### src/rtl/cpu_pkg.sv
// Shared core types and constants.
// Fetch FSM states, default widths and the fault NOP word.
package cpu_pkg;

  localparam int ADD_WIDTH  = 32;
  localparam int INST_WIDTH = 32;

  // andi r0,r0,0
  localparam logic [31:0] NOP_INST = 32'h0340_0000;

  typedef enum logic [1:0] {
    IDLE,
    REQ,
    DROP
  } fetch_state_t;

endpackage

### src/rtl/fetch_timeout_cnt.sv
// Bus-timeout counter: sync clear, count enable, terminal count.
// Ports: clk, rstn, clr_i, en_i in; tc_o high when count == TIMEOUT-1.
module fetch_timeout_cnt #(
  parameter int TIMEOUT = 16
) (
  input  logic clk,
  input  logic rstn,
  input  logic clr_i,
  input  logic en_i,
  output logic tc_o
);

  localparam int CW = $clog2(TIMEOUT);

  logic [CW-1:0] cnt_q;

  always_ff @(posedge clk or negedge rstn) begin
    if (!rstn) begin
      cnt_q <= '0;
    end else if (clr_i) begin
      cnt_q <= '0;
    end else if (en_i) begin
      cnt_q <= cnt_q + CW'(1);
    end
  end

  assign tc_o = (cnt_q == CW'(TIMEOUT - 1));

endmodule

### src/rtl/inst_fetch_unit.sv
// Instruction fetch stage: PC -> imem req/ack -> IR, with flush/timeout.
// Ports: control (fetch_start, flush), imem handshake, IR + status pulses.
module inst_fetch_unit #(
  parameter int ADD_WIDTH  = cpu_pkg::ADD_WIDTH,
  parameter int INST_WIDTH = cpu_pkg::INST_WIDTH,
  parameter int TIMEOUT    = 16,
  parameter logic [INST_WIDTH-1:0] NOP_INST = cpu_pkg::NOP_INST
) (
  input  logic                  clk,
  input  logic                  rstn,
  input  logic [ADD_WIDTH-1:0]  pc_in,
  input  logic                  fetch_start,
  input  logic                  flush,
  output logic                  imem_req,
  output logic [ADD_WIDTH-1:0]  imem_addr,
  input  logic                  imem_ack,
  input  logic [INST_WIDTH-1:0] imem_rdata,
  input  logic                  imem_err,
  output logic [INST_WIDTH-1:0] ir_out,
  output logic [ADD_WIDTH-1:0]  ir_pc,
  output logic                  ir_valid,
  output logic                  fetch_busy,
  output logic                  fetch_done,
  output logic                  exc_adef,
  output logic                  exc_bus
);

  import cpu_pkg::*;

  fetch_state_t state_q;

  logic                  req_q;
  logic [ADD_WIDTH-1:0]  addr_q;
  logic [INST_WIDTH-1:0] ir_q;
  logic [ADD_WIDTH-1:0]  ir_pc_q;
  logic                  ir_valid_q;
  logic                  done_q;
  logic                  adef_q;
  logic                  bus_q;
  logic                  tmo;

  // Held clear in IDLE so every REQ entry starts from zero;
  // keeps running through DROP to bound the abandoned request.
  fetch_timeout_cnt #(
    .TIMEOUT (TIMEOUT)
  ) u_tmo (
    .clk   (clk),
    .rstn  (rstn),
    .clr_i (state_q == IDLE),
    .en_i  ((state_q != IDLE) && !imem_ack),
    .tc_o  (tmo)
  );

  always_ff @(posedge clk or negedge rstn) begin
    if (!rstn) begin
      state_q    <= IDLE;
      req_q      <= 1'b0;
      addr_q     <= '0;
      ir_q       <= NOP_INST;
      ir_pc_q    <= '0;
      ir_valid_q <= 1'b0;
      done_q     <= 1'b0;
      adef_q     <= 1'b0;
      bus_q      <= 1'b0;
    end else begin
      done_q <= 1'b0;
      adef_q <= 1'b0;
      bus_q  <= 1'b0;
      unique case (state_q)
        IDLE: begin
          if (flush) begin
            ir_valid_q <= 1'b0;
          end else if (fetch_start) begin
            ir_valid_q <= 1'b0;
            if (|pc_in[1:0]) begin
              adef_q  <= 1'b1;
              done_q  <= 1'b1;
              ir_q    <= NOP_INST;
              ir_pc_q <= pc_in;
            end else begin
              addr_q  <= pc_in;
              req_q   <= 1'b1;
              state_q <= REQ;
            end
          end
        end
        REQ: begin
          if (imem_ack) begin
            req_q   <= 1'b0;
            state_q <= IDLE;
            if (imem_err) begin
              ir_q       <= NOP_INST;
              ir_valid_q <= 1'b0;
              bus_q      <= 1'b1;
              done_q     <= 1'b1;
            end else if (flush) begin
              ir_valid_q <= 1'b0;
            end else begin
              ir_q       <= imem_rdata;
              ir_pc_q    <= addr_q;
              ir_valid_q <= 1'b1;
              done_q     <= 1'b1;
            end
          end else if (flush) begin
            // Request stays up until acked; only a
            // coincident timeout may drop it here.
            ir_valid_q <= 1'b0;
            if (tmo) begin
              req_q   <= 1'b0;
              state_q <= IDLE;
            end else begin
              state_q <= DROP;
            end
          end else if (tmo) begin
            req_q      <= 1'b0;
            state_q    <= IDLE;
            ir_q       <= NOP_INST;
            ir_valid_q <= 1'b0;
            bus_q      <= 1'b1;
            done_q     <= 1'b1;
          end
        end
        DROP: begin
          if (imem_ack || tmo) begin
            req_q   <= 1'b0;
            state_q <= IDLE;
          end
        end
        default: begin
          req_q   <= 1'b0;
          state_q <= IDLE;
        end
      endcase
    end
  end

  assign imem_req   = req_q;
  assign imem_addr  = addr_q;
  assign ir_out     = ir_q;
  assign ir_pc      = ir_pc_q;
  assign ir_valid   = ir_valid_q;
  assign fetch_done = done_q;
  assign exc_adef   = adef_q;
  assign exc_bus    = bus_q;
  assign fetch_busy = (state_q != IDLE);

endmodule

### config.mk
export PLATFORM = ihp-sg13g2
export DESIGN_NAME = inst_fetch_unit
export DESIGN_NICKNAME = d
export VERILOG_FILES = /design/src/rtl/cpu_pkg.sv /design/src/rtl/fetch_timeout_cnt.sv /design/src/rtl/inst_fetch_unit.sv
export SDC_FILE = /design/constraint.sdc
export NUM_CORES = 1
export LEC_CHECK = 0
export ABC_AREA = 1
export BUFFER_PORTS_ARGS = -buffer_cell sg13g2_buf_2
export CAP_MARGIN = 30
export CELL_PAD_IN_SITES_DETAIL_PLACEMENT = 0
export CELL_PAD_IN_SITES_GLOBAL_PLACEMENT = 1
export CORE_MARGIN = 18
export CORE_UTILIZATION = 41
export CTS_BUF_LIST = sg13g2_buf_4
export DETAILED_ROUTE_END_ITERATION = 16
export GPL_TIMING_DRIVEN = 0
export HOLD_SLACK_MARGIN = 0.08
export PLACE_DENSITY = 0.85
export SLEW_MARGIN = 20
export SYNTH_ARGS = -nofsm -noshare
export SYNTH_HDL_FRONTEND = slang
export SYNTH_HIERARCHICAL = 1
export SYNTH_SLANG_ARGS = --single-unit
### constraint.sdc
create_clock -name clk -period 1.5 [get_ports clk]
set_input_delay 0.225 -clock clk [delete_from_list [all_inputs] [get_ports clk]]
set_output_delay 0.225 -clock clk [all_outputs]
set_load 0.005 [all_outputs]
======== Word level (Yosys, flattened, before mapping) ========
Cells that the tools add are included.
operators by class
  multiplexer cells ....................... 53
  add/subtract/negate cells ............... 1
  equal/unequal tests ..................... 16
  reductions and logical operators ........ 14
  bitwise gates (word level) .............. 2
operators by type and width
  operator               number
  $mux W32               14
  $pmux W32 S2           2
  $mux W1                23
  $mux W2                8
  $ne A2 B2 Y1 const B   8
  $reduce_and A7 Y1      2
  $ne A3 B3 Y1 const B   4
  $reduce_and A5 Y1      2
  $mux W4                2
  $pmux W2 S3            1
  $reduce_bool A2 Y1     3
  $add A4 B1 Y4 const B  1
  $eq A4 B4 Y1 const B   1
  $ne A4 B4 Y1 const B   1
  $pmux W1 S2            2
  $reduce_and A4 Y1      1
  $pmux W1 S3            1
  $reduce_and A3 Y1      1
  $eq A2 B1 Y1 const B   1
  $eq A2 B2 Y1 const B   1
  $logic_not A2 Y1       1
  $not A1 Y1             2
  $reduce_or A2 Y1       1
  $logic_and A1 B1 Y1    1
  2 further kinds        2
word-level totals
  flip-flop bits (word level) ............. 107
  input port bits ......................... 70

======== Logic depth before layout (Yosys ltp) ========
Gate-level depths: netlist of the first run.
  word-level depth ........................ 5
  depth in mapped cells ................... 10

======== Modules after synthesis ========
The synthesis of the first run kept the hierarchy.
modules (own cells, without submodules)
  module             cells each  times used  area an instance (sq um)
  inst_fetch_unit    579         1           9135.5
  fetch_timeout_cnt  24          1           362.9

======== Worst setup path before layout of the first run ========
No wires, ideal clock.
  path type ............................... register to register
  from .................................... register state_q[0]
  to ...................................... register ir_pc_q[0], in the netlist ir_pc[0]
  stages on the path, launching flop included .. 11
  data required time ...................... 1382 ps
  setup slack ............................. 483 ps
  period minus slack after synthesis ...... 1017 ps
  buffers on the path ..................... 3
  setup time .............................. 118 ps
  data arrival time ....................... 899 ps
  cell sequence ........................... dfrbpq_1 -> inv_2 -> nor2_2 -> buf_8 -> nand3_1 -> nand2_2 -> buf_8 -> nand2_2 -> buf_8 -> nand2_2 -> nand2_2
between the ends
  word-level cells in the longest chain between the ends .. 3
  elaborated cells on any way between the ends .. 11
  those cells by class .................... eq/ne: 7; mux: 1; reduce/logical: 3
ends and longest elaborated chain
  element                                                              line                    text
  start, declared                                                      inst_fetch_unit.sv:30   fetch_state_t state_q;
  start signal, assigned                                               inst_fetch_unit.sv:56   state_q <= IDLE;
  start signal, assigned                                               inst_fetch_unit.sv:83   state_q <= REQ;
  start signal, assigned                                               inst_fetch_unit.sv:90   state_q <= IDLE;
  $eq A2 B1 Y1 / $logic_not A2 Y1 (equally long branches)              inst_fetch_unit.sv:69   unique case (state_q)
  $ne A2 B2 Y1 (no line) / $reduce_bool A2 Y1 (equally long branches)  -
  $reduce_and A7 Y1 (no line)                                          -
  end signal, assigned                                                 inst_fetch_unit.sv:79   ir_pc_q <= pc_in;
  end signal, assigned                                                 inst_fetch_unit.sv:100  ir_pc_q <= addr_q;
  end, declared                                                        inst_fetch_unit.sv:35   logic [ADD_WIDTH-1:0] ir_pc_q;
Parallel ways exist; a longest one is shown, timed or not.
A chain may end at the register's enable or synchronous reset.

======== Worst setup path in the final report of the first run ========
  from .................................... register state_q[1]
  to ...................................... register addr_q[26], in the netlist imem_addr[26]
between the ends
  word-level cells in the longest chain between the ends .. 2
ends and longest elaborated chain
  element                      line                   text
  $logic_not A2 Y1             inst_fetch_unit.sv:69
  $reduce_and A4 Y1 (no line)  -
  end signal, assigned         inst_fetch_unit.sv:81  addr_q <= pc_in;
  end, declared                inst_fetch_unit.sv:33  logic [ADD_WIDTH-1:0] addr_q;
Every way passes these cells.

==> flow_summary.toml, run 1 <==
[setup_path]
crit_buf_inv = 6
r2r_slack_ns = 0.12
worst_path_max_delay_cell = "dfrbpq_1"
endpoint = "imem_addr[26]"
crit_top_cell = "buf_2"
crit_chain = "nor2_2 -> buf_2 -> nand2_2 -> inv_1 -> nand2_1 -> buf_2 -> buf_1 -> buf_2 -> buf_1 -> a21oi_1"
crit_path_start_kind = "flop"
crit_path_start = "state_q[1]"
reg2reg_from = "state_q[1]"
cp.depth = 10
worstPathMaxFanout = 8
cp.required_ns = 1.67
worstSetupPathType = "reg -> reg"
crit_arrival_ns = 1.55
r2r-end = "imem_addr[26]"
slowest_delay_ns = 0.23
end_kind = "flop"
crit_family = "buffers and inverters"
worstRegToRegCells = 10

[sta]
setup_viol = 0
finalHoldViolCount = 0
slew_headroom_pct = 90.1
drv_fanout = 1
slew_violations = 0
tightestPinTransition_ns = 0.249
whs_ns = 0.116
rsz0062_at_grt = "no"
fin_crit_sh_pct = 92.2
fin_skew_ns = 0.00636
max_freq_mhz = 723
finalCriticalPeriod_ns = 1.38

[floorplan]
dieArea_mm2 = 0.0354
rows = 40
nWellTaps = 0
initial_core_util_pct = 41.4
core-area_mm2 = 0.0229
die_x_um = 188
pin_count = 172
fp.dieH_um = 188

[yosys]
syn_nets = 673
ys_types = 18
syn-cell-area_mm2 = 0.00950
ys_seq_area_share_pct = 55.2
yosysWarnings = 4
synth_cells = 603
ys_ff_latch = 107
avgSynthCellArea_um2 = 15.8

[clock_tree]
clk_latency_ns = 0.30
root_buffer = "buf_4"
ctsHtreeMaxLevel = 4
numCtsBuffers = 17
cts_tree = "done"
clock_path_buffers = 2
cts_sinks = 107
path_clk_slew_ns = 0.05

[job]
maxCapViolCount = 0

[global_routing]
grt_pass1_vias = 4918
gr-total-overflow = 0
antenna_found_initial = 0
grt_pass1_wl_um = 34700
grt_max_degree = 17
track_usage_pct = 8.60

[power]
power_leakage_nw = 759
fin_total_pwr_mw = 6.46
peakVddDrop_v = 0.00448
power.density_mw_per_mm2 = 546

[routing]
viasPerCell = 5.44
num_vias = 4653
post-route-drc-count = 0
drtIter0Drc = 223
wl_per_cell_um = 26.4
ant_nets = 0
routed_wl_um = 22600
drtPass1Iterations = 4

[outcome]
status = "finished, violations left"
failed_checks = "fanout limit"

[layout]
area_growth_pct = 24.5
drive_gt1_share_pct = 35.3
layout_commonest_cell = "buf_2"
nets = 923
antennaDiodeCount = 0
final_cell_mix = "buf_2 (196), nand2_1 (138), dfrbpq_1 (106)"

[placement]
io_buffers = 171
hpwl_um = 18700
gp_congestion = 0.588

[min_path]
hp-class = "in -> reg"
## kinds of logic after synthesis
group	Yosys count	share of synthesized area, %
compound gates	66	6.30
buf+inv	89	7.60
flops	107	55.2
simple gates	341	30.9
## Yosys cell counts
cell	number	share of area (%)
o21ai_1	55	5.3
buf_8	8	2.0
nand2b_1	1	0.096
buf_2	15	1.4
a21oi_1	11	1.1
nor2_1	26	2.0
inv_1	49	2.8
buf_4	1	0.15
nand2_2	67	7.7
nor3_2	1	0.17
buf_1	15	1.1
inv_2	1	0.076
nand2_1	138	11
nor2b_1	30	2.9
dfrbpq_1	107	55
nor3_1	4	0.38
nand3_1	68	6.5
nor2_2	6	0.69
## through the flow
| stage | setup slack, ns | cell area [µm²] | setup TNS (ns) | utilization, % | instances |
|---|---|---|---|---|---|
| after global placement | -0.312 | 11000 | -29.32 | 48.2 | 774 |
| after global routing | 0.00413 | 11800 | 0 | 51.6 | 856 |
| after CTS | 0.0149 | 11700 | 0 | 51.2 | 851 |
| after floorplan | 0.483 | 9500 | 0 | - | 603 |
| final | 0.117 | 11800 | 0 | 51.6 | 856 |
| after detailed placement | -0.0935 | 11400 | -2.05 | 49.9 | 829 |
## worst reg2reg max path: cells and delay by family (launching register included)
family,cells,stage delay (ns)
AOI/OAI and AO/OA,1,0.12
buffers and inverters,6,0.69
DFF,1,0.23
and+or+nand+nor,3,0.20
## worst min-delay path by stage
stage	start	to	slack, ns	cells past startpoint
3_5_place_dp	ir_pc[27]	ir_pc[27]	0.28	2
3_3_place_gp	ir_pc[30]	ir_pc[30]	0.28	2
6_report	pc_in[25]	imem_addr[25]	0.12	3
4_1_cts	pc_in[27]	imem_addr[27]	0.09	3
2_1_floorplan	imem_addr[0]	imem_addr[0]	0.27	2
5_1_grt	pc_in[28]	imem_addr[28]	0.08	3
## registers in the layout, indices dropped and copies added, names as in the netlist
signal	flops
imem_addr	32
ir_out	32
ir_pc	32
u_tmo/cnt_q	4
state_q	2
exc_adef	1
exc_bus	1
fetch_done	1
imem_req	1
ir_valid	1
## layout make-up
cell class | count | area, µm²
Buffer | 39 | 448
Sequential cell | 107 | 5240
Inverter | 50 | 274
Clock inverter | 5 | 27.2
Fill cell | 1357 | 11100
Timing Repair Buffer | 231 | 2050
Multi-Input combinational cell | 407 | 3530
Clock buffer | 17 | 247
## report_power, final
group | switching, mW | internal (mW)
Combinational | 0.470 | 0.480
Clock | 0.599 | 0.425
Sequential | 0.169 | 4.31
Total | 1.24 | 5.22
## routing by layer
metal	vias to the layer above	global-route usage (%)	wire, µm
Metal1	2484	-	-
Metal2	2093	20.9	11700
Metal3	72	14.2	10600
Metal4	4	0	332
Metal5	-	0	24
## repair_timing
item                                   in CTS  in global routing
pin swaps                                   1                  1
setup buffers                               0                  3
setup endpoints to repair                  25                 59
cloned                                      0                  0
endpoints found under the hold margin       0                  2
resized for setup                           5                 10
hold buffers                                0                  2
Note: power is estimated with default switching activity, not from simulation.
==> run 2, diff against run 1 <==
Settings changed: SETUP_SLACK_MARGIN set to 0.2.
==> run 2 against run 1 <==
Clock power about the same. Global-route usage up 0.052 points. First-iteration DRC count up 3.1%. Largest cell class unchanged. Critical endpoint is now ir_pc[24]. The run still ends with fanout limit unresolved. Flip-flop and latch count unchanged. Final cell count up 1.3%. Setup slack better by 0.10 ns.
==> flow_summary.toml, run 2 (synthesis gave the netlist of run 1 again) <==
[outcome]
status = "finished, violations left"
failed_checks = "fanout limit"

[placement]
dp_slack_ns = -0.0935
placed_cells = 829
gp_congestion = 0.588
io_buffers = 171
hpwl_um = 18700
placed_cell_area_mm2 = 0.0114

[power]
switching_share_pct = 19.2
power.density_mw_per_mm2 = 536
pwr-share-comb_pct = 15.3
p_seq_share_pct = 68.9
internal-power_mw = 5.26
power_leakage_nw = 746
peakVddDrop_v = 0.00448
p_sw_mw = 1.25
fin_total_pwr_mw = 6.51
pwr-share-clk_pct = 15.8

[sta]
fin_skew_ns = 0.00639
slew_headroom_pct = 89.8
max_freq_mhz = 780
finalCriticalPeriod_ns = 1.28
setup_tns_ns = 0
rsz0062_at_grt = "yes"
tightestPinTransition_ns = 0.256
fin_crit_sh_pct = 85.4
setup_viol = 0
finalHoldViolCount = 0
slew_violations = 0
drv_fanout = 1
whs_ns = 0.116
final.setup.worst_slack_ns = 0.218

[setup_path]
crit_chain = "inv_2 -> nor2_2 -> buf_8 -> buf_16 -> nand3_1 -> nand2_2 -> buf_8 -> nand2_2 -> buf_8 -> buf_2 -> nand2_2 -> nand2_2"
crit_top_cell = "nand2_2"
worstRegToRegCells = 12
r2r-end = "ir_pc[24]"
end_kind = "flop"
r2r_slack_ns = 0.22
crit_family = "buffers and inverters"
crit_buf_inv = 6
crit_arrival_ns = 1.47
worstSetupPathType = "reg -> reg"
cp.required_ns = 1.68
reg2reg_from = "state_q[0]"
slowest_delay_ns = 0.22
crit_path_start_kind = "flop"
worst_path_max_delay_cell = "dfrbpq_2"
worstPathMaxFanout = 6

[min_path]
min_from = "pc_in[25]"
whs_path_depth = 3
min_delay_worst_endpoint = "imem_addr[25]"
hp-class = "in -> reg"

[layout]
layout_commonest_cell = "buf_2"
nets = 934
drive_gt1_share_pct = 36.3
antennaDiodeCount = 0
finalNonFillerCells = 867
fin_util_pct = 52.9
area_growth_pct = 27.7
final_cell_mix = "buf_2 (196), nand2_1 (138), dfrbpq_1 (104)"
design_area_mm2 = 0.0121

[global_routing]
track_usage_pct = 8.65
grt_max_degree = 17
gr-total-overflow = 0
antenna_found_initial = 0
grt_pass1_wl_um = 34900
grt_pass1_vias = 4938

[routing]
wl_metal3_um = 10700
routed_wl_um = 23000
drtIter0Drc = 230
wl_metal4_um = 316
ant_nets = 0
wl_metal2_um = 12000
wl_per_cell_um = 26.5
viasPerCell = 5.44
post-route-drc-count = 0
num_vias = 4713
drtPass1Iterations = 6

[floorplan]
nWellTaps = 0
core-area_mm2 = 0.0229
fp.dieH_um = 188
pin_count = 172
initial_core_util_pct = 41.4
die_x_um = 188
dieArea_mm2 = 0.0354
rows = 40

[clock_tree]
numCtsBuffers = 17
cts_sinks = 107
root_buffer = "buf_4"
clock_path_buffers = 2
ctsHtreeMaxLevel = 4
cts_tree = "done"
clk_latency_ns = 0.30
path_clk_slew_ns = 0.05

[job]
maxCapViolCount = 0
## run 2: cell count changes in the layout (fill, tap and decap cells not counted), sizes merged
cell / delta
buf: +11
## run 2: worst register-to-register path, stage by stage, from the launching register on
cell	delay, ns
dfrbpq_2	0.22
inv_2	0.04
nor2_2	0.07
buf_8	0.08
buf_16	0.07
nand3_1	0.13
nand2_2	0.07
buf_8	0.08
nand2_2	0.13
buf_8	0.13
buf_2	0.08
nand2_2	0.03
nand2_2	0.03
## run 2: worst max-delay path by stage
stage          slack [ns]       start  cells past startpoint         to
6_report             0.22  state_q[0]                     12  ir_pc[24]
5_1_grt              0.14  state_q[0]                     12   ir_pc[0]
4_1_cts              0.20  state_q[0]                     12  ir_pc[18]
3_5_place_dp        -0.09  state_q[0]                     12   ir_pc[1]
3_3_place_gp        -0.31        rstn                      1  ir_pc[21]
2_1_floorplan        0.48  state_q[0]                     10   ir_pc[0]
## run 2: routing by layer
metal	part of all wire [%]	vias up	global-route usage, %
Metal2	52	2128	21.1
Metal4	1.4	2	0
Metal1	-	2506	-
Metal5	0.030	-	0
Metal3	46	77	14.3
## run 2: power by group through the flow
| stage | Clock, mW | Sequential (mW) | Combinational, mW |
|---|---|---|---|
| 3_5_place_dp | 0 | 4.54 | 0.950 |
| 2_1_floorplan | 0 | 4.51 | 0.409 |
| 4_1_cts | 1.07 | 4.48 | 0.995 |
| 5_1_grt | 1.17 | 4.51 | 1.10 |
| 6_report | 1.03 | 4.48 | 0.996 |
| 3_3_place_gp | 0 | 4.54 | 0.894 |
## run 2: timing repair
action,4_1_cts,5_1_grt
setup buffers,6,8
hold buffers,0,2
resized for setup,36,13
hold endpoints to repair,0,2
pin swaps,4,5
setup endpoints to repair,86,84
## run 2: area by class of cell
cell class                 count  area, µm²
sequential                   107       5250
clock inverter                 5       27.2
fill                        1342      10800
clock buffer                  17        247
inverter                      50        274
buffer                        39        448
timing repair buffer         242       2350
multi-input combinational    407       3540
==> run 3, diff against run 2 <==
Settings changed: CORE_UTILIZATION 41 to 37, PLACE_DENSITY 0.85 to 0.81.
Clock period 1.5 ns to 1.05 ns, I/O delays scaled along.
==> run 3 against run 2 <==
Highest routed layer is now Metal4. The run ends with fanout limit, setup timing unresolved. Die area is 8.7% higher. Largest power group unchanged. Wire length is 13% higher. Flip-flop and latch count stayed put.
==> flow_summary.toml, run 3 (synthesis gave the netlist of run 1 again) <==
[outcome]
status = "finished, violations left"
failed_checks = "fanout limit, setup timing"

[global_routing]
gr-total-overflow = 0
antenna_found_initial = 0
grt_pass1_vias = 5463
track_usage_pct = 8.80
grt_pass1_wl_um = 38900
grt_max_degree = 17

[routing]
drtPass1Iterations = 4
drtIter0Drc = 263
ant_nets = 0
wl_per_cell_um = 26.4
post-route-drc-count = 0
routed_wl_um = 25900
viasPerCell = 5.37
num_vias = 5257

[setup_path]
reg2reg_from = "state_q[0]"
crit_arrival_ns = 1.43
worstSetupPathType = "reg -> reg"
cp.required_ns = 1.25
r2r_slack_ns = -0.18
crit_path_start = "state_q[0]"
crit_path_start_kind = "flop"
worstPathMaxFanout = 8
end_kind = "flop"

[job]
maxCapViolCount = 0

[sta]
slew_headroom_pct = 90.0
tightestPinTransition_ns = 0.250
finalCriticalPeriod_ns = 1.23
rsz0062_at_grt = "yes"
fin_skew_ns = 0.0161
setup_viol = 97
max_freq_mhz = 812
final.setup.worst_slack_ns = -0.182
fin_crit_sh_pct = 117
slew_violations = 0
whs_ns = 0.133
finalHoldViolCount = 0
drv_fanout = 1

[clock_tree]
clk_latency_ns = 0.32
cts_tree = "done"
root_buffer = "buf_4"
ctsHtreeMaxLevel = 4
path_clk_slew_ns = 0.07
clock_path_buffers = 2
numCtsBuffers = 17
cts_sinks = 107

[power]
switching_share_pct = 20.1
pwr-share-clk_pct = 16.2
internal-power_mw = 7.82
p_seq_share_pct = 65.6
power_leakage_nw = 799
pwr-share-comb_pct = 18.3
peakVddDrop_v = 0.0106
power.density_mw_per_mm2 = 667
p_sw_mw = 1.97

[placement]
hpwl_um = 18600
gp_congestion = 0.591
placed_cell_area_mm2 = 0.0119
io_buffers = 171

[min_path]
hp-class = "in -> reg"
min_from = "pc_in[1]"

[floorplan]
die_x_um = 196
dieArea_mm2 = 0.0385
rows = 42
core-area_mm2 = 0.0254
fp.dieH_um = 196
pin_count = 172
nWellTaps = 0
initial_core_util_pct = 37.4

[layout]
drive_gt1_share_pct = 44.8
design_area_mm2 = 0.0147
area_growth_pct = 54.4
fin_util_pct = 57.8
final_cell_mix = "buf_2 (197), nand2_2 (128), dfrbpq_1 (93)"
multiInputGateArea_mm2 = 0.00384
nets = 1036
layout_commonest_cell = "buf_2"
antennaDiodeCount = 0
nFillCells = 1344
seq_area_mm2 = 0.00527
## run 3: cell types whose count changed in the layout (fill, tap and decap cells not counted), sizes merged
cell,change
dlygate4sd3,+63
buf,+39
inv,+10
## run 3: timing repair
action / 4_1_cts / 5_1_grt
hold buffers: 65 / 0
resized for setup: 115 / 47
pin swaps: 17 / 12
hold endpoints to repair: 64 / 0
setup buffers: 42 / 11
endpoints found under the setup margin: 123 / 152
## run 3: per-layer routing
| layer | routed length [µm] | vias to the layer above | global-route usage (%) |
|---|---|---|---|
| Metal5 | 0 | - | 0 |
| Metal2 | 14000 | 2401 | 22.9 |
| Metal1 | - | 2727 | - |
| Metal3 | 11100 | 129 | 13.4 |
| Metal4 | 749 | 0 | 0 |
## run 3: final cells by class
type	count	area share, %
clock buffer	17	1.68
timing repair buffer	344	28.7
buffer	39	5.06
multi-input combinational	407	26.2
clock inverter	15	0.557
inverter	50	1.97
sequential	107	35.9
## run 3: final timing paths
path	cells after the start	end
hold reg to reg	2	ir_pc[26]
max in group asynchronous	5	ir_pc[0]
hold / removal	5	ir_pc[1]
setup reg to reg	12	ir_pc[20]
min in group asynchronous	3	ir_out[31]
setup / recovery	12	ir_pc[20]
## run 3: per-stage QoR
stage / TNS [ns] / power, mW / setup slack [ns] / instances
2_1_floorplan: 0 / 7.08 / 0.0608 / 603
3_3_place_gp: -77.33 / 7.81 / -0.705 / 774
3_5_place_dp: -46.32 / 7.89 / -0.556 / 829
4_1_cts: -9.10 / 9.80 / -0.190 / 968
5_1_grt: -17.70 / 10.2 / -0.263 / 979
6_report: -10.21 / 9.79 / -0.182 / 979
## run 3: worst max-delay path, stage by stage (launching register included)
cell and delay [ns]:
dfrbpq_2 0.21, inv_2 0.04, nor2_2 0.06, buf_8 0.08, buf_16 0.07, nand3_1 0.11, nand2_2 0.06, buf_8 0.08
nand2_2 0.12, buf_8 0.13, buf_16 0.08, nand2_2 0.03, nand2_2 0.04
## run 3: power groups by stage
stage | Sequential [mW] | Clock [mW] | Combinational (mW)
floorplan | 6.45 | 0 | 0.628
global placement | 6.47 | 0 | 1.34
detailed placement | 6.48 | 0 | 1.41
CTS | 6.40 | 1.64 | 1.76
global route | 6.45 | 1.77 | 1.95
finish | 6.42 | 1.58 | 1.79
